==> src/rtl/cam_match_encoder.sv <==
// Serialises a CAM match bitmap into a stream of matching entry indices, lowest first.
// A search with no hits produces one miss beat. Every output comes straight from a flop.
module cam_match_encoder #(
    parameter int unsigned WIDTH = 14,
    parameter int unsigned IDXW  = 4,
    parameter int unsigned CNTW  = 4
) (
    input  logic             clk,
    input  logic             rst_n,
    input  logic             match_valid,
    input  logic [WIDTH-1:0] match_vec,
    output logic             in_ready,
    output logic             out_valid,
    input  logic             out_ready,
    output logic [IDXW-1:0]  out_index,
    output logic             out_hit,
    output logic             out_last,
    output logic [CNTW-1:0]  match_count,
    output logic             overrun,
    input  logic             ovr_clr
);

    typedef enum logic [1:0] {
        ST_IDLE,
        ST_EMIT,
        ST_MISS
    } state_t;

    state_t            state, state_nxt;
    logic [WIDTH-1:0]  pending, pending_nxt;
    logic [CNTW-1:0]   count_nxt;
    logic              ovr_nxt;
    logic              in_ready_nxt;
    logic              out_valid_nxt;
    logic [IDXW-1:0]   out_index_nxt;
    logic              out_hit_nxt;
    logic              out_last_nxt;
    logic              fire;

    function automatic logic [IDXW-1:0] lowest_set(input logic [WIDTH-1:0] v);
        logic [IDXW-1:0] idx;
        idx = '0;
        for (int i = WIDTH - 1; i >= 0; i--) begin
            if (v[i]) idx = IDXW'(i);
        end
        return idx;
    endfunction

    function automatic logic [CNTW-1:0] popcount(input logic [WIDTH-1:0] v);
        logic [CNTW-1:0] c;
        c = '0;
        for (int i = 0; i < WIDTH; i++) begin
            c = c + CNTW'(v[i]);
        end
        return c;
    endfunction

    function automatic logic single_bit(input logic [WIDTH-1:0] v);
        return (v != '0) && ((v & (v - WIDTH'(1))) == '0);
    endfunction

    // State, bitmap and registered outputs
    always_ff @(posedge clk or negedge rst_n) begin
        if (!rst_n) begin
            state       <= ST_IDLE;
            pending     <= '0;
            match_count <= '0;
            overrun     <= 1'b0;
            in_ready    <= 1'b1;
            out_valid   <= 1'b0;
            out_index   <= '0;
            out_hit     <= 1'b0;
            out_last    <= 1'b0;
        end else begin
            state       <= state_nxt;
            pending     <= pending_nxt;
            match_count <= count_nxt;
            overrun     <= ovr_nxt;
            in_ready    <= in_ready_nxt;
            out_valid   <= out_valid_nxt;
            out_index   <= out_index_nxt;
            out_hit     <= out_hit_nxt;
            out_last    <= out_last_nxt;
        end
    end

    assign fire = out_valid & out_ready;

    // Next state; output registers are precomputed from the next state and bitmap
    always_comb begin
        state_nxt   = state;
        pending_nxt = pending;
        count_nxt   = match_count;
        ovr_nxt     = overrun;

        case (state)
            ST_IDLE: begin
                if (match_valid) begin
                    pending_nxt = match_vec;
                    count_nxt   = popcount(match_vec);
                    state_nxt   = (match_vec != '0) ? ST_EMIT : ST_MISS;
                end
            end
            ST_EMIT: begin
                if (fire) begin
                    pending_nxt = pending & ~(WIDTH'(1) << out_index);
                    if (out_last) state_nxt = ST_IDLE;
                end
            end
            ST_MISS: begin
                if (out_ready) state_nxt = ST_IDLE;
            end
            default: state_nxt = ST_IDLE;
        endcase

        // A discarded offer outranks a same-cycle clear
        if (match_valid && (state != ST_IDLE)) begin
            ovr_nxt = 1'b1;
        end else if (ovr_clr) begin
            ovr_nxt = 1'b0;
        end

        in_ready_nxt  = (state_nxt == ST_IDLE);
        out_valid_nxt = (state_nxt != ST_IDLE);
        out_hit_nxt   = (state_nxt == ST_EMIT);
        out_index_nxt = (state_nxt == ST_EMIT) ? lowest_set(pending_nxt) : '0;
        out_last_nxt  = (state_nxt == ST_MISS) ||
                        ((state_nxt == ST_EMIT) && single_bit(pending_nxt));
    end

endmodule

==> config.mk <==
export PLATFORM = ihp-sg13g2
export DESIGN_NAME = cam_match_encoder
export DESIGN_NICKNAME = d
export VERILOG_FILES = /design/src/rtl/cam_match_encoder.sv
export SDC_FILE = /design/constraint.sdc
export NUM_CORES = 1
export LEC_CHECK = 0
export BUFFER_PORTS_ARGS = -buffer_cell sg13g2_buf_4
export CAP_MARGIN = 5
export CORE_UTILIZATION = 30
export DETAILED_ROUTE_END_ITERATION = 16
export HOLD_SLACK_MARGIN = 0.02
export SLEW_MARGIN = 5
export SYNTH_ARGS = -nofsm -noshare
export SYNTH_HDL_FRONTEND = slang
export SYNTH_SLANG_ARGS = --single-unit
export TNS_END_PERCENT = 10
==> constraint.sdc <==
create_clock -name clk -period 2.6 [get_ports clk]
set_input_delay 0.52 -clock clk [delete_from_list [all_inputs] [get_ports clk]]
set_output_delay 0.52 -clock clk [all_outputs]
set_load 0.01 [all_outputs]
Word level (Yosys, flattened, before mapping):

Index checks and enable logic that the tools add are counted.

* mux-type cells: 26
* shift operators: 1
* reduce and logical (&&, ||, !) cells: 13
* eq/ne operators: 4
* bitwise gates (word level): 4
* add/sub/neg operators: 14

Operator list (count)
* 4-bit two-way mux: 15
* 4-bit by 1-bit adder with 4-bit output: 10
* 14-bit AND: 2
* 14-bit two-way mux: 2
* 14-bit case mux with 2 select lines: 1
* 14-bit nonzero test: 2
* 14-bit logical NOT: 1
* 14-bit NOT: 1
* 1-bit by 4-bit left shift with 14-bit output (first input constant): 1
* 14-bit by 1-bit subtractor with 14-bit output (second input constant): 1
* 2-bit two-way mux: 5
* 2-bit case mux with 3 select lines: 1
* 2-bit nonzero test: 3
* 3-bit by 1-bit adder with 4-bit output: 1
* 2-bit by 1-bit == test with 1-bit output (second input constant): 2
* 2-bit == test (second input constant): 2
* 2-bit logical NOT: 2
* 2-bit by 1-bit adder with 3-bit output: 1
* 1-bit logical AND: 3
* 1-bit by 1-bit adder with 2-bit output: 1
* 1-bit two-way mux: 2
* 2-bit AND reduction: 1
* 1-bit AND: 1
* 1-bit logical OR: 1

* output and inout port bits: 13
* bits in registers: 29
* word-level logic and storage cells: 71
* input bits: 19

Logic depth before layout (Yosys ltp):

Gate-level depths: netlist (run 1).

* word-level depth: 20
* depth in mapped cells: 12
* gate-level depth less buffers: 10

Worst setup path before layout (run 1):

OpenSTA, ideal clock, no wires.

* path type: input to register
* start: in match_vec[5]
* end: reg match_count[3]
* buffers on the path: 0
* data required time: 2472 ps
* data arrival time: 2115 ps
* library setup time: 128 ps
* setup slack: 358 ps
* stages on the path: 10
* cells stage by stage: xor2_1 xor2_1 xnor2_1 o21ai_1 and4_2 a221oi_1 or4_1 nor4_2 a21oi_1 o21ai_1

* word-level cells in the longest chain between the ends: 9

RTL lines
* start: declaration: line 11 `input logic [WIDTH-1:0] match_vec,`
* 4-bit by 1-bit adder with 4-bit output (9 in series): line 53 `c = c + CNTW'(v[i]);`
* end signal: assignment: line 77 `match_count <= count_nxt;`
* end: declaration: line 18 `output logic [CNTW-1:0] match_count,`

No other way between the ends.
A chain may end at the register's enable or synchronous reset.

Worst setup path after layout (run 1):

* start: in match_vec[5]
* end: reg match_count[2]

The elaborated chain is that of the path after synthesis.

==> flow_summary.json, run 1 <==
{
  "status": "finished, final reports clean",
  "hpwlAfterDp_um": 6230,
  "peakVddDrop_mv": 1.49,
  "crit_family": "XOR/XNOR gates",
  "path_max_fanout": 8,
  "place_congestion": 0.439,
  "antenna_cells": 0,
  "worst-path-buf-inv": 2,
  "ant_nets": 0,
  "via_per_inst": 6.52,
  "fp.dieW_um": 147,
  "netlist_instances": 272,
  "die_area_mm2": 0.0215,
  "taps": 0,
  "hold_buffers": 0,
  "fin_area_mm2": 0.00427,
  "syn_area_mm2": 0.00374,
  "core_mm2": 0.0122,
  "grt_overflow": 0,
  "drcViolationCount": 0,
  "finalHoldViolations": 0,
  "initial_core_util": 0.306,
  "rsz0062_at_grt": "no",
  "synth_top_area_share": 0.367,
  "place_ws_ns": 0.157,
  "crit_type": "input pin to flop",
  "nets": 335,
  "finalSetupTns_ns": 0,
  "finalCriticalPeriod_ns": 2.27,
  "synthTopCellsByArea": "dfrbpq_1 (37%), nand2_1 (7.8%), xnor2_1 (7.0%)",
  "cp_data_arrival_time_ns": 2.33,
  "leakagePower_nw": 513,
  "finalSetupViolCount": 0,
  "ys_seq_area_frac": 0.367,
  "end_kind": "flop",
  "wl_metal3_um": 2910,
  "dr.pass1.iters": 4,
  "worst_slew_pin_slew_ns": 0.356,
  "rows": 29,
  "numCtsBuffers": 5,
  "fillers": 815,
  "placedCellCount": 309,
  "worstPathRequired_ns": 2.66,
  "yosysWarnings": 1,
  "worst_path_largest_cell_delay_ns": 0.28,
  "finish.utilization": 0.350,
  "vias": 2047,
  "fmax_mhz": 440,
  "start_kind": "input pin",
  "ys.flop_type": "dfrbpq_1",
  "ios": 32,
  "maxCapViolCount": 0,
  "post_synth_num_cell_types": 33,
  "track_usage": 0.0485,
  "die_h_um": 147,
  "insertion_delay_ns": 0.19,
  "antenna_found_initial": 0,
  "cts_resized": 0,
  "syn_area_per_cell_um2": 13.7,
  "maxSlewHeadroom": 0.858,
  "powerDensity_mw_per_mm2": 445,
  "ys_ff_latch": 28,
  "grt_max_degree": 9,
  "grt_pass1_vias": 1944,
  "cts.sinks": 28,
  "clk_path_buf_depth": 2,
  "port_buffers": 31,
  "drt-metal2-wl_um": 4460,
  "cts_root_buffer": "buf_4",
  "crit_slowest_cell": "xnor2_1",
  "holdCritPathClass": "flop to flop",
  "stdcell_count": 314,
  "drv_slew": 0,
  "drtIter0Drc": 211,
  "finalWorstSetupSlack_ns": 0.327,
  "finalWirelength_um": 7600,
  "wl_per_cell_um": 24.2,
  "synth_commonest_cells": "nand2_1 (40), dfrbpq_1 (28), o21ai_1 (27)",
  "drv_fanout": 0,
  "skew_ns": 0.00165,
  "clkSlewWorstSetupHoldPaths_ns": 0.05,
  "grt_pass1_wl_um": 12300,
  "yosysMostFrequentCell": "nand2_1",
  "cts_tree": "built",
  "syn_nets": 291,
  "area_growth_pct": 14.3,
  "drive_gt1_frac": 0.137,
  "path_cells": "buf_4, xor2_1, xor2_1, buf_1, a221oi_1, o21ai_1, xnor2_1, nor4_1, or4_1, nor4_2, xnor2_1, o21ai_1",
  "cts_setup_buffers": 0,
  "dpl_cell_area_mm2": 0.00420,
  "finalCritPeriodShare": 0.874,
  "metal4_length_um": 233,
  "htreeDepth": 2,
  "synth_top_cell_by_area": "dfrbpq_1"
}
==> cells by family after synthesis <==
kind of cell              Yosys count  synth area share
and+or+nand+nor                   118             0.281
AOI/OAI and AO/OA                  74             0.204
DFF                                28             0.367
buffers and inverters              28            0.0524
xor gates and xnor gates           22            0.0854
muxes                               2            0.0102
==> power by group <==
part	internal [W]	switching, W
Combinational	0.000377	0.000485
Sequential	0.000826	0.0000562
Clock	0.0000712	0.0000844
==> per-layer routing <==
metal   vias up  track usage  share of wire
Metal1     1061            -              -
Metal2      950        0.137           0.59
Metal3       36       0.0650           0.38
Metal4        0      0.00129          0.031
Metal5        -            0              0
==> layout make-up <==
cell class              count  area, µm²  area share
repair buffers             44        544       0.127
clock buffers               5       72.6      0.0170
multi-input cells         216       2170       0.508
inverters                  21        114      0.0267
flip-flops and latches     28       1370       0.321
==> sequential cells by signal (all words and copies together), names as in the netlist <==
register	cells
match_count	4
out_index	4
pending	14
out_last	1
out_valid	1
state	2
overrun	1
in_ready	1
==> worst register-to-register path, stage delays in order (launching register included) <==
cell and delay [ns]:
dfrbpq_1 0.24, nor2_1 0.22, and2_1 0.21, buf_1 0.16
a221oi_1 0.17, nor2_1 0.15, and2_1 0.16, a21o_1 0.12
a22oi_1 0.07, nor4_1 0.21, a21o_1 0.15
==> cell usage in the layout (no fill, tap or decap), types with 2 or more instances in the layout <==
master     n
or4_1      2
xnor2_1   18
nor2_1    22
a221oi_1   9
xor2_1     4
a22oi_1   12
or2_2      2
inv_1     21
nand3_1    3
or2_1      3
buf_4     36
nor2b_1    5
dfrbpq_1  28
nand4_1    3
nand3b_1   3
nor3_1     8
a21oi_1   20
o21ai_1   27
a21o_1     6
and2_1     5
nor4_1     7
and3_1     4
buf_1     13
nand2_1   40
nand2b_1   6
==> per-stage QoR <==
step	power, W	hold WS [ns]
after floorplan	0.00147	0.285
after global placement	0.00173	0.281
after detailed placement	0.00175	0.282
after CTS	0.00191	0.297
after global routing	0.00204	0.315
final	0.00190	0.292
==> path summary, 6_finish.rpt <==
path                                             from                         end  slack, ns  cells after the start
setup / recovery                         match_vec[5]  match_count[2]$_DFFE_PN0P_       0.33                     12
hold / removal             match_count[0]$_DFFE_PN0P_  match_count[0]$_DFFE_PN0P_       0.29                      2
setup reg to reg                   state[0]$_DFF_PN0_          out_last$_DFF_PN0_       0.64                     10
hold reg to reg            match_count[0]$_DFFE_PN0P_  match_count[0]$_DFFE_PN0P_       0.29                      2
max in group asynchronous                       rst_n      out_index[1]$_DFF_PN0_       1.77                      2
min in group asynchronous                       rst_n         overrun$_DFFE_PN0P_       0.54                      1
(Power assumes the default switching activity.)
==> inputs of run 2 (changes only) <==
--- a/config.mk
+++ b/config.mk
@@ -5,6 +5,7 @@
 export SDC_FILE = /design/constraint.sdc
 export NUM_CORES = 1
 export LEC_CHECK = 0
+export ABC_AREA = 1
 export BUFFER_PORTS_ARGS = -buffer_cell sg13g2_buf_4
 export CAP_MARGIN = 5
 export CORE_UTILIZATION = 30
==> run 2 against run 1 <==
Effect of this change: power down 8.3%; sequential share of layout area up 2.8 points; sequential power decreased by 2%; die area decreased by 6.9%; critical endpoint is now out_index[0]$_DFF_PN0_; highest routed layer unchanged.
==> flow_summary.json, run 2 <==
{
  "yosysWarnings": 1,
  "grt_overflow": 0,
  "vias": 1765,
  "final_common_cell": "nand2_1",
  "syn_area_mm2": 0.00340,
  "metal4_length_um": 87,
  "maxSlewHeadroom": 0.869,
  "grt_max_degree": 9,
  "layout_common_cells": "nand2_1 (46), inv_1 (44), buf_4 (36)",
  "top_usage_layer": "Metal2",
  "area_growth_pct": 15.7,
  "clkSlewWorstSetupHoldPaths_ns": 0.05,
  "cp_data_arrival_time_ns": 2.06,
  "clk_path_buf_depth": 2,
  "track_usage": 0.0484,
  "synth_top_area_share": 0.403,
  "port_buffers": 31,
  "status": "finished, final reports clean",
  "leakagePower_nw": 442,
  "path_max_fanout": 8,
  "worstPathRequired_ns": 2.66,
  "top_regs": "pending: 14 flops, match_count: 4 flops, out_index: 4 flops",
  "ys.flop_type": "dfrbpq_1",
  "drv_fanout": 0,
  "netlist_instances": 268,
  "fp.dieW_um": 141,
  "syn_nets": 287,
  "grt_pass1_wl_um": 11100,
  "via_per_inst": 5.73,
  "powerDensity_mw_per_mm2": 443,
  "nets": 329,
  "end_kind": "flop",
  "dr.pass1.iters": 4,
  "ys_ff_latch": 28,
  "drt-metal2-wl_um": 3780,
  "cts_setup_buffers": 0,
  "die_area_mm2": 0.0200,
  "grt_pass1_vias": 1874,
  "rsz0062_at_grt": "no",
  "maxCapViolCount": 0,
  "synth_commonest_cells": "nand2_1 (46), inv_1 (44), dfrbpq_1 (28)",
  "drive_gt1_frac": 0.175,
  "largest_reg_flops": 14,
  "wl_per_cell_um": 21.6,
  "hpwlAfterDp_um": 5620,
  "yosysMostFrequentCell": "nand2_1",
  "grt_util_metal2": 0.122,
  "drv_slew": 0,
  "fmax_mhz": 500,
  "taps": 0,
  "finalSetupTns_ns": 0,
  "antenna_found_initial": 0,
  "metal4_usage": 0,
  "finalWirelength_um": 6640,
  "die_h_um": 141,
  "numCtsBuffers": 5,
  "post_synth_num_cell_types": 27,
  "synth_top_cell_by_area": "dfrbpq_1",
  "fin_area_mm2": 0.00394,
  "antenna_cells": 0,
  "finalSetupViolCount": 0,
  "crit_type": "input pin to flop",
  "drtIter0Drc": 111,
  "insertion_delay_ns": 0.20,
  "metal3_usage": 0.0766,
  "skew_ns": 0.00726,
  "syn_area_per_cell_um2": 12.7,
  "wl_metal3_um": 2770,
  "cts_tree": "built",
  "place_congestion": 0.451,
  "peakVddDrop_mv": 5.37,
  "initial_core_util": 0.314,
  "worst_slew_pin_slew_ns": 0.330,
  "whs_ns": 0.296,
  "dpl_cell_area_mm2": 0.00386,
  "regArea_mm2": 0.00137,
  "ant_nets": 0,
  "core_mm2": 0.0108,
  "drcViolationCount": 0,
  "fillers": 736,
  "holdCritPathClass": "flop to flop",
  "finalCritPeriodShare": 0.770,
  "cts_resized": 0,
  "synthTopCellsByArea": "dfrbpq_1 (40%), nand2_1 (9.8%), inv_1 (7.0%)",
  "cts_root_buffer": "buf_4",
  "rows": 27,
  "ys_seq_area_frac": 0.403,
  "multi_input_area_mm2": 0.00170,
  "finalCriticalPeriod_ns": 2.00,
  "start_kind": "input pin",
  "htreeDepth": 2,
  "largest-register": "pending",
  "hold_buffers": 0,
  "finalHoldViolations": 0,
  "cts.sinks": 28,
  "ios": 32
}
## run 2: cell types whose count changed after synthesis, moves of 5 or more
cell      delta
inv_1       +23
nand3_1     +19
xnor2_1     -13
o21ai_1      -9
nand2_2      +7
a221oi_1     -6
nand2_1      +6
a21o_1       -5
nor4_1       -5
## run 2: final timing paths
path | startpoint | endpoint | slack [ns] | cells after the start
worst min register to register | overrun$_DFFE_PN0P_ | overrun$_DFFE_PN0P_ | 0.30 | 2
min in group asynchronous | rst_n | match_count[3]$_DFFE_PN0P_ | 0.53 | 1
worst max-delay path | match_valid | out_index[0]$_DFF_PN0_ | 0.60 | 14
worst max register to register | state[0]$_DFF_PN0_ | out_index[0]$_DFF_PN0_ | 0.74 | 14
worst min-delay path | overrun$_DFFE_PN0P_ | overrun$_DFFE_PN0P_ | 0.30 | 2
max in group asynchronous | rst_n | state[1]$_DFF_PN0_ | 1.77 | 2
## run 2: kinds of logic after synthesis
family / Yosys count / share of synthesized area
simple gates: 127 / 0.309
compound gates: 53 / 0.156
buf+inv: 52 / 0.0960
flops: 28 / 0.403
xor+xnor: 7 / 0.0299
mux: 1 / 0.00533
## run 2: report_power, final
part | internal [W] | switching, W | total, W
Sequential | 0.000816 | 0.0000515 | 0.000867
Clock | 0.0000711 | 0.0000863 | 0.000158
Combinational | 0.000284 | 0.000435 | 0.000718
## run 2: per-layer routing
| metal | part of all wire | vias to the layer above |
|---|---|---|
| Metal4 | 0.013 | 0 |
| Metal2 | 0.57 | 767 |
| Metal5 | 0 | - |
| Metal3 | 0.42 | 27 |
| Metal1 | - | 971 |
## run 2: layout make-up
type                       count  share of cell area
clock buffer                   5              0.0184
inverter                      48              0.0710
multi-input combinational    188               0.433
sequential                    28               0.348
timing repair buffer          39               0.129
## run 2: metrics by stage
stage	instances	power, W	setup WS [ns]	utilization
after floorplan	268	0.00134	0.790	-
after global placement	303	0.00158	0.440	0.357
after detailed placement	303	0.00160	0.421	0.357
after CTS	308	0.00175	0.597	0.364
after global routing	308	0.00188	0.445	0.364
final	308	0.00174	0.599	0.364
## run 2: critical path: stages
cell and delay, ns:
buf_4 0.07, nand3_1 0.20, buf_1 0.20, buf_1 0.14
o21ai_1 0.13, o21ai_1 0.09, o21ai_1 0.12, a21o_1 0.13
a21oi_1 0.06, nor2_1 0.07, nor2_1 0.05, o21ai_1 0.10
a21oi_1 0.08, nor3_1 0.10
==> inputs of run 3 (changes only) <==
--- a/config.mk
+++ b/config.mk
@@ -5,7 +5,7 @@
 export SDC_FILE = /design/constraint.sdc
 export NUM_CORES = 1
 export LEC_CHECK = 0
-export ABC_AREA = 1
+export ABC_AREA = 0
 export BUFFER_PORTS_ARGS = -buffer_cell sg13g2_buf_4
 export CAP_MARGIN = 5
 export CORE_UTILIZATION = 30
==> constraint.sdc (replaced) <==
create_clock -name clk -period 2 [get_ports clk]
set_input_delay 0.4 -clock clk [delete_from_list [all_inputs] [get_ports clk]]
set_output_delay 0.4 -clock clk [all_outputs]
set_load 0.01 [all_outputs]
==> run 3 against run 2 <==
Effect of this change: first-iteration DRC count up 41%; via count up 24%; routed wire length up 23%; clock skew down 0.0031 ns; register-to-register slack worse by 0.48 ns; non-clock buffer count up 48; clock-buffer cell count unchanged; combinational power up 73%; sequential power up 33%; critical endpoint is now match_count[2]$_DFFE_PN0P_.
==> flow_summary.json, run 3 (synthesized netlist as in run 1, its figures left out) <==
{
  "insertion_delay_ns": 0.20,
  "die_area_mm2": 0.0215,
  "finalWorstSetupSlack_ns": 0.0640,
  "path_max_fanout": 7,
  "final_common_cell": "buf_1",
  "rsz0062_at_grt": "yes",
  "grt_overflow": 0,
  "p_total_w": 0.00259,
  "drtIter0Drc": 156,
  "maxCapViolCount": 0,
  "cp_data_arrival_time_ns": 2.01,
  "p_int_w": 0.00173,
  "vias": 2188,
  "hold_buffers": 0,
  "dr.pass1.iters": 4,
  "hpwlAfterDp_um": 6670,
  "end_kind": "flop",
  "drv_slew": 0,
  "worstPathRequired_ns": 2.08,
  "clkSlewWorstSetupHoldPaths_ns": 0.05,
  "drive_gt1_frac": 0.140,
  "taps": 0,
  "rows": 29,
  "metal4_usage": 0.000215,
  "peakVddDrop_mv": 5.21,
  "power.share.clock": 0.078,
  "wl_per_cell_um": 22.8,
  "grt_util_metal2": 0.149,
  "worst_slew_pin_slew_ns": 0.317,
  "path_cells": "buf_16, xor2_1, xor2_1, xnor2_1, buf_8, nand4_1, nand4_1, buf_2, nor4_1, or4_1, nor4_2, xnor2_1, o21ai_1",
  "ant_nets": 0,
  "comb_power_share": 0.479,
  "finalHoldViolations": 0,
  "swShare": 0.332,
  "htreeDepth": 2,
  "worst_path_largest_cell_delay_ns": 0.20,
  "finalSetupTns_ns": 0,
  "nets": 378,
  "core_mm2": 0.0122,
  "via_per_inst": 6.13,
  "finalWirelength_um": 8150,
  "layout_common_cells": "buf_1 (50), nand2_1 (40), buf_4 (34)",
  "maxSlewHeadroom": 0.873,
  "clk_path_buf_depth": 2,
  "largest_reg_flops": 14,
  "drcViolationCount": 0,
  "finalCriticalPeriod_ns": 1.94,
  "fin_area_mm2": 0.00468,
  "place_congestion": 0.484,
  "drv_fanout": 0,
  "antenna_cells": 0,
  "finalCritPeriodShare": 0.968,
  "place_ws_ns": -0.216,
  "status": "finished, final reports clean",
  "largest-register": "pending",
  "crit_type": "input pin to flop",
  "crit_slowest_cell": "nand4_1",
  "initial_core_util": 0.306,
  "antenna_found_initial": 0,
  "cts.sinks": 28,
  "fillers": 816,
  "start_kind": "input pin",
  "skew_ns": 0.00417,
  "holdCritPathClass": "flop to flop",
  "finalSetupViolCount": 0,
  "numCtsBuffers": 5,
  "cts_tree": "built",
  "seqPwrFrac": 0.442,
  "top_usage_layer": "Metal2",
  "grt_max_degree": 9,
  "fp.dieW_um": 147,
  "grt_pass1_wl_um": 13300,
  "powerDensity_mw_per_mm2": 554,
  "switchingPower_w": 0.000859,
  "track_usage": 0.0523,
  "ios": 32,
  "fmax_mhz": 517,
  "area_growth_pct": 25.1,
  "dpl_cell_area_mm2": 0.00448,
  "whs_ns": 0.291,
  "grt_pass1_vias": 2156,
  "cts_root_buffer": "buf_4",
  "die_h_um": 147,
  "leakagePower_nw": 489,
  "top_regs": "pending: 14 flops, match_count: 4 flops, out_index: 4 flops",
  "metal3_usage": 0.0697,
  "port_buffers": 31
}
==> run 3: cell types whose count changed in the layout (fill, tap and decap cells not counted), moves of 6 or more <==
cell | before | now
nand3_1 | 22 | 3
o21ai_1 | 18 | 27
a221oi_1 | 3 | 9
nand2_1 | 46 | 40
nand2_2 | 7 | 0
buf_1 | 7 | 50
xnor2_1 | 5 | 18
inv_1 | 44 | 21
==> run 3: repair_timing <==
item / 4_1_cts / 5_1_grt
resized for setup: 0 / 8
setup endpoints to repair: 2 / 3
pin swaps: 1 / 13
setup buffers: 1 / 4
==> run 3: area by class of cell <==
| type | instances | area (µm²) | share of cell area |
|---|---|---|---|
| Sequential cell | 28 | 1370 | 0.293 |
| Inverter | 21 | 114 | 0.0244 |
| Clock buffer | 5 | 72.6 | 0.0155 |
| Multi-Input combinational cell | 216 | 2180 | 0.465 |
| Timing Repair Buffer | 87 | 943 | 0.202 |
==> run 3: power groups by stage <==
stage                     Combinational [W]  Clock [W]  Sequential (W)
final                               0.00124   0.000203         0.00115
after global routing                0.00138   0.000234         0.00116
after CTS                           0.00122   0.000208         0.00115
after detailed placement            0.00120          0         0.00116
after global placement              0.00118          0         0.00115
after floorplan                    0.000754          0         0.00116
==> run 3: layer usage <==
| metal | wire length, µm | share of wire |
|---|---|---|
| Metal2 | 4800 | 0.59 |
| Metal3 | 3090 | 0.38 |
| Metal4 | 255 | 0.031 |
| Metal5 | 0 | 0 |
==> run 3: critical path: cells and delay by family <==
family                 cells  cell delay, ns
AND/OR/NAND/NOR            5            0.73
XOR/XNOR                   4            0.56
buffers and inverters      3            0.28
AO/OA/AOI/OAI              1            0.07
==> run 3: metrics by stage <==
stage / utilization / instances
floorplan: - / 272
global placement: 0.367 / 347
detailed placement: 0.367 / 347
CTS: 0.375 / 353
global route: 0.383 / 357
finish: 0.383 / 357
==> run 3: worst paths after layout <==
kind                       slack, ns                    endpoint  depth (start not counted)                       start
max                             0.06  match_count[2]$_DFFE_PN0P_                         13                match_vec[5]
min                             0.29  match_count[3]$_DFFE_PN0P_                          2  match_count[3]$_DFFE_PN0P_
max reg2reg                     0.26          out_last$_DFF_PN0_                         11          state[1]$_DFF_PN0_
min reg2reg                     0.29  match_count[3]$_DFFE_PN0P_                          2  match_count[3]$_DFFE_PN0P_
max in group asynchronous       1.10        pending[1]$_DFF_PN0_                          3                       rst_n
min in group asynchronous       0.40         out_valid$_DFF_PN0_                          1                       rst_n
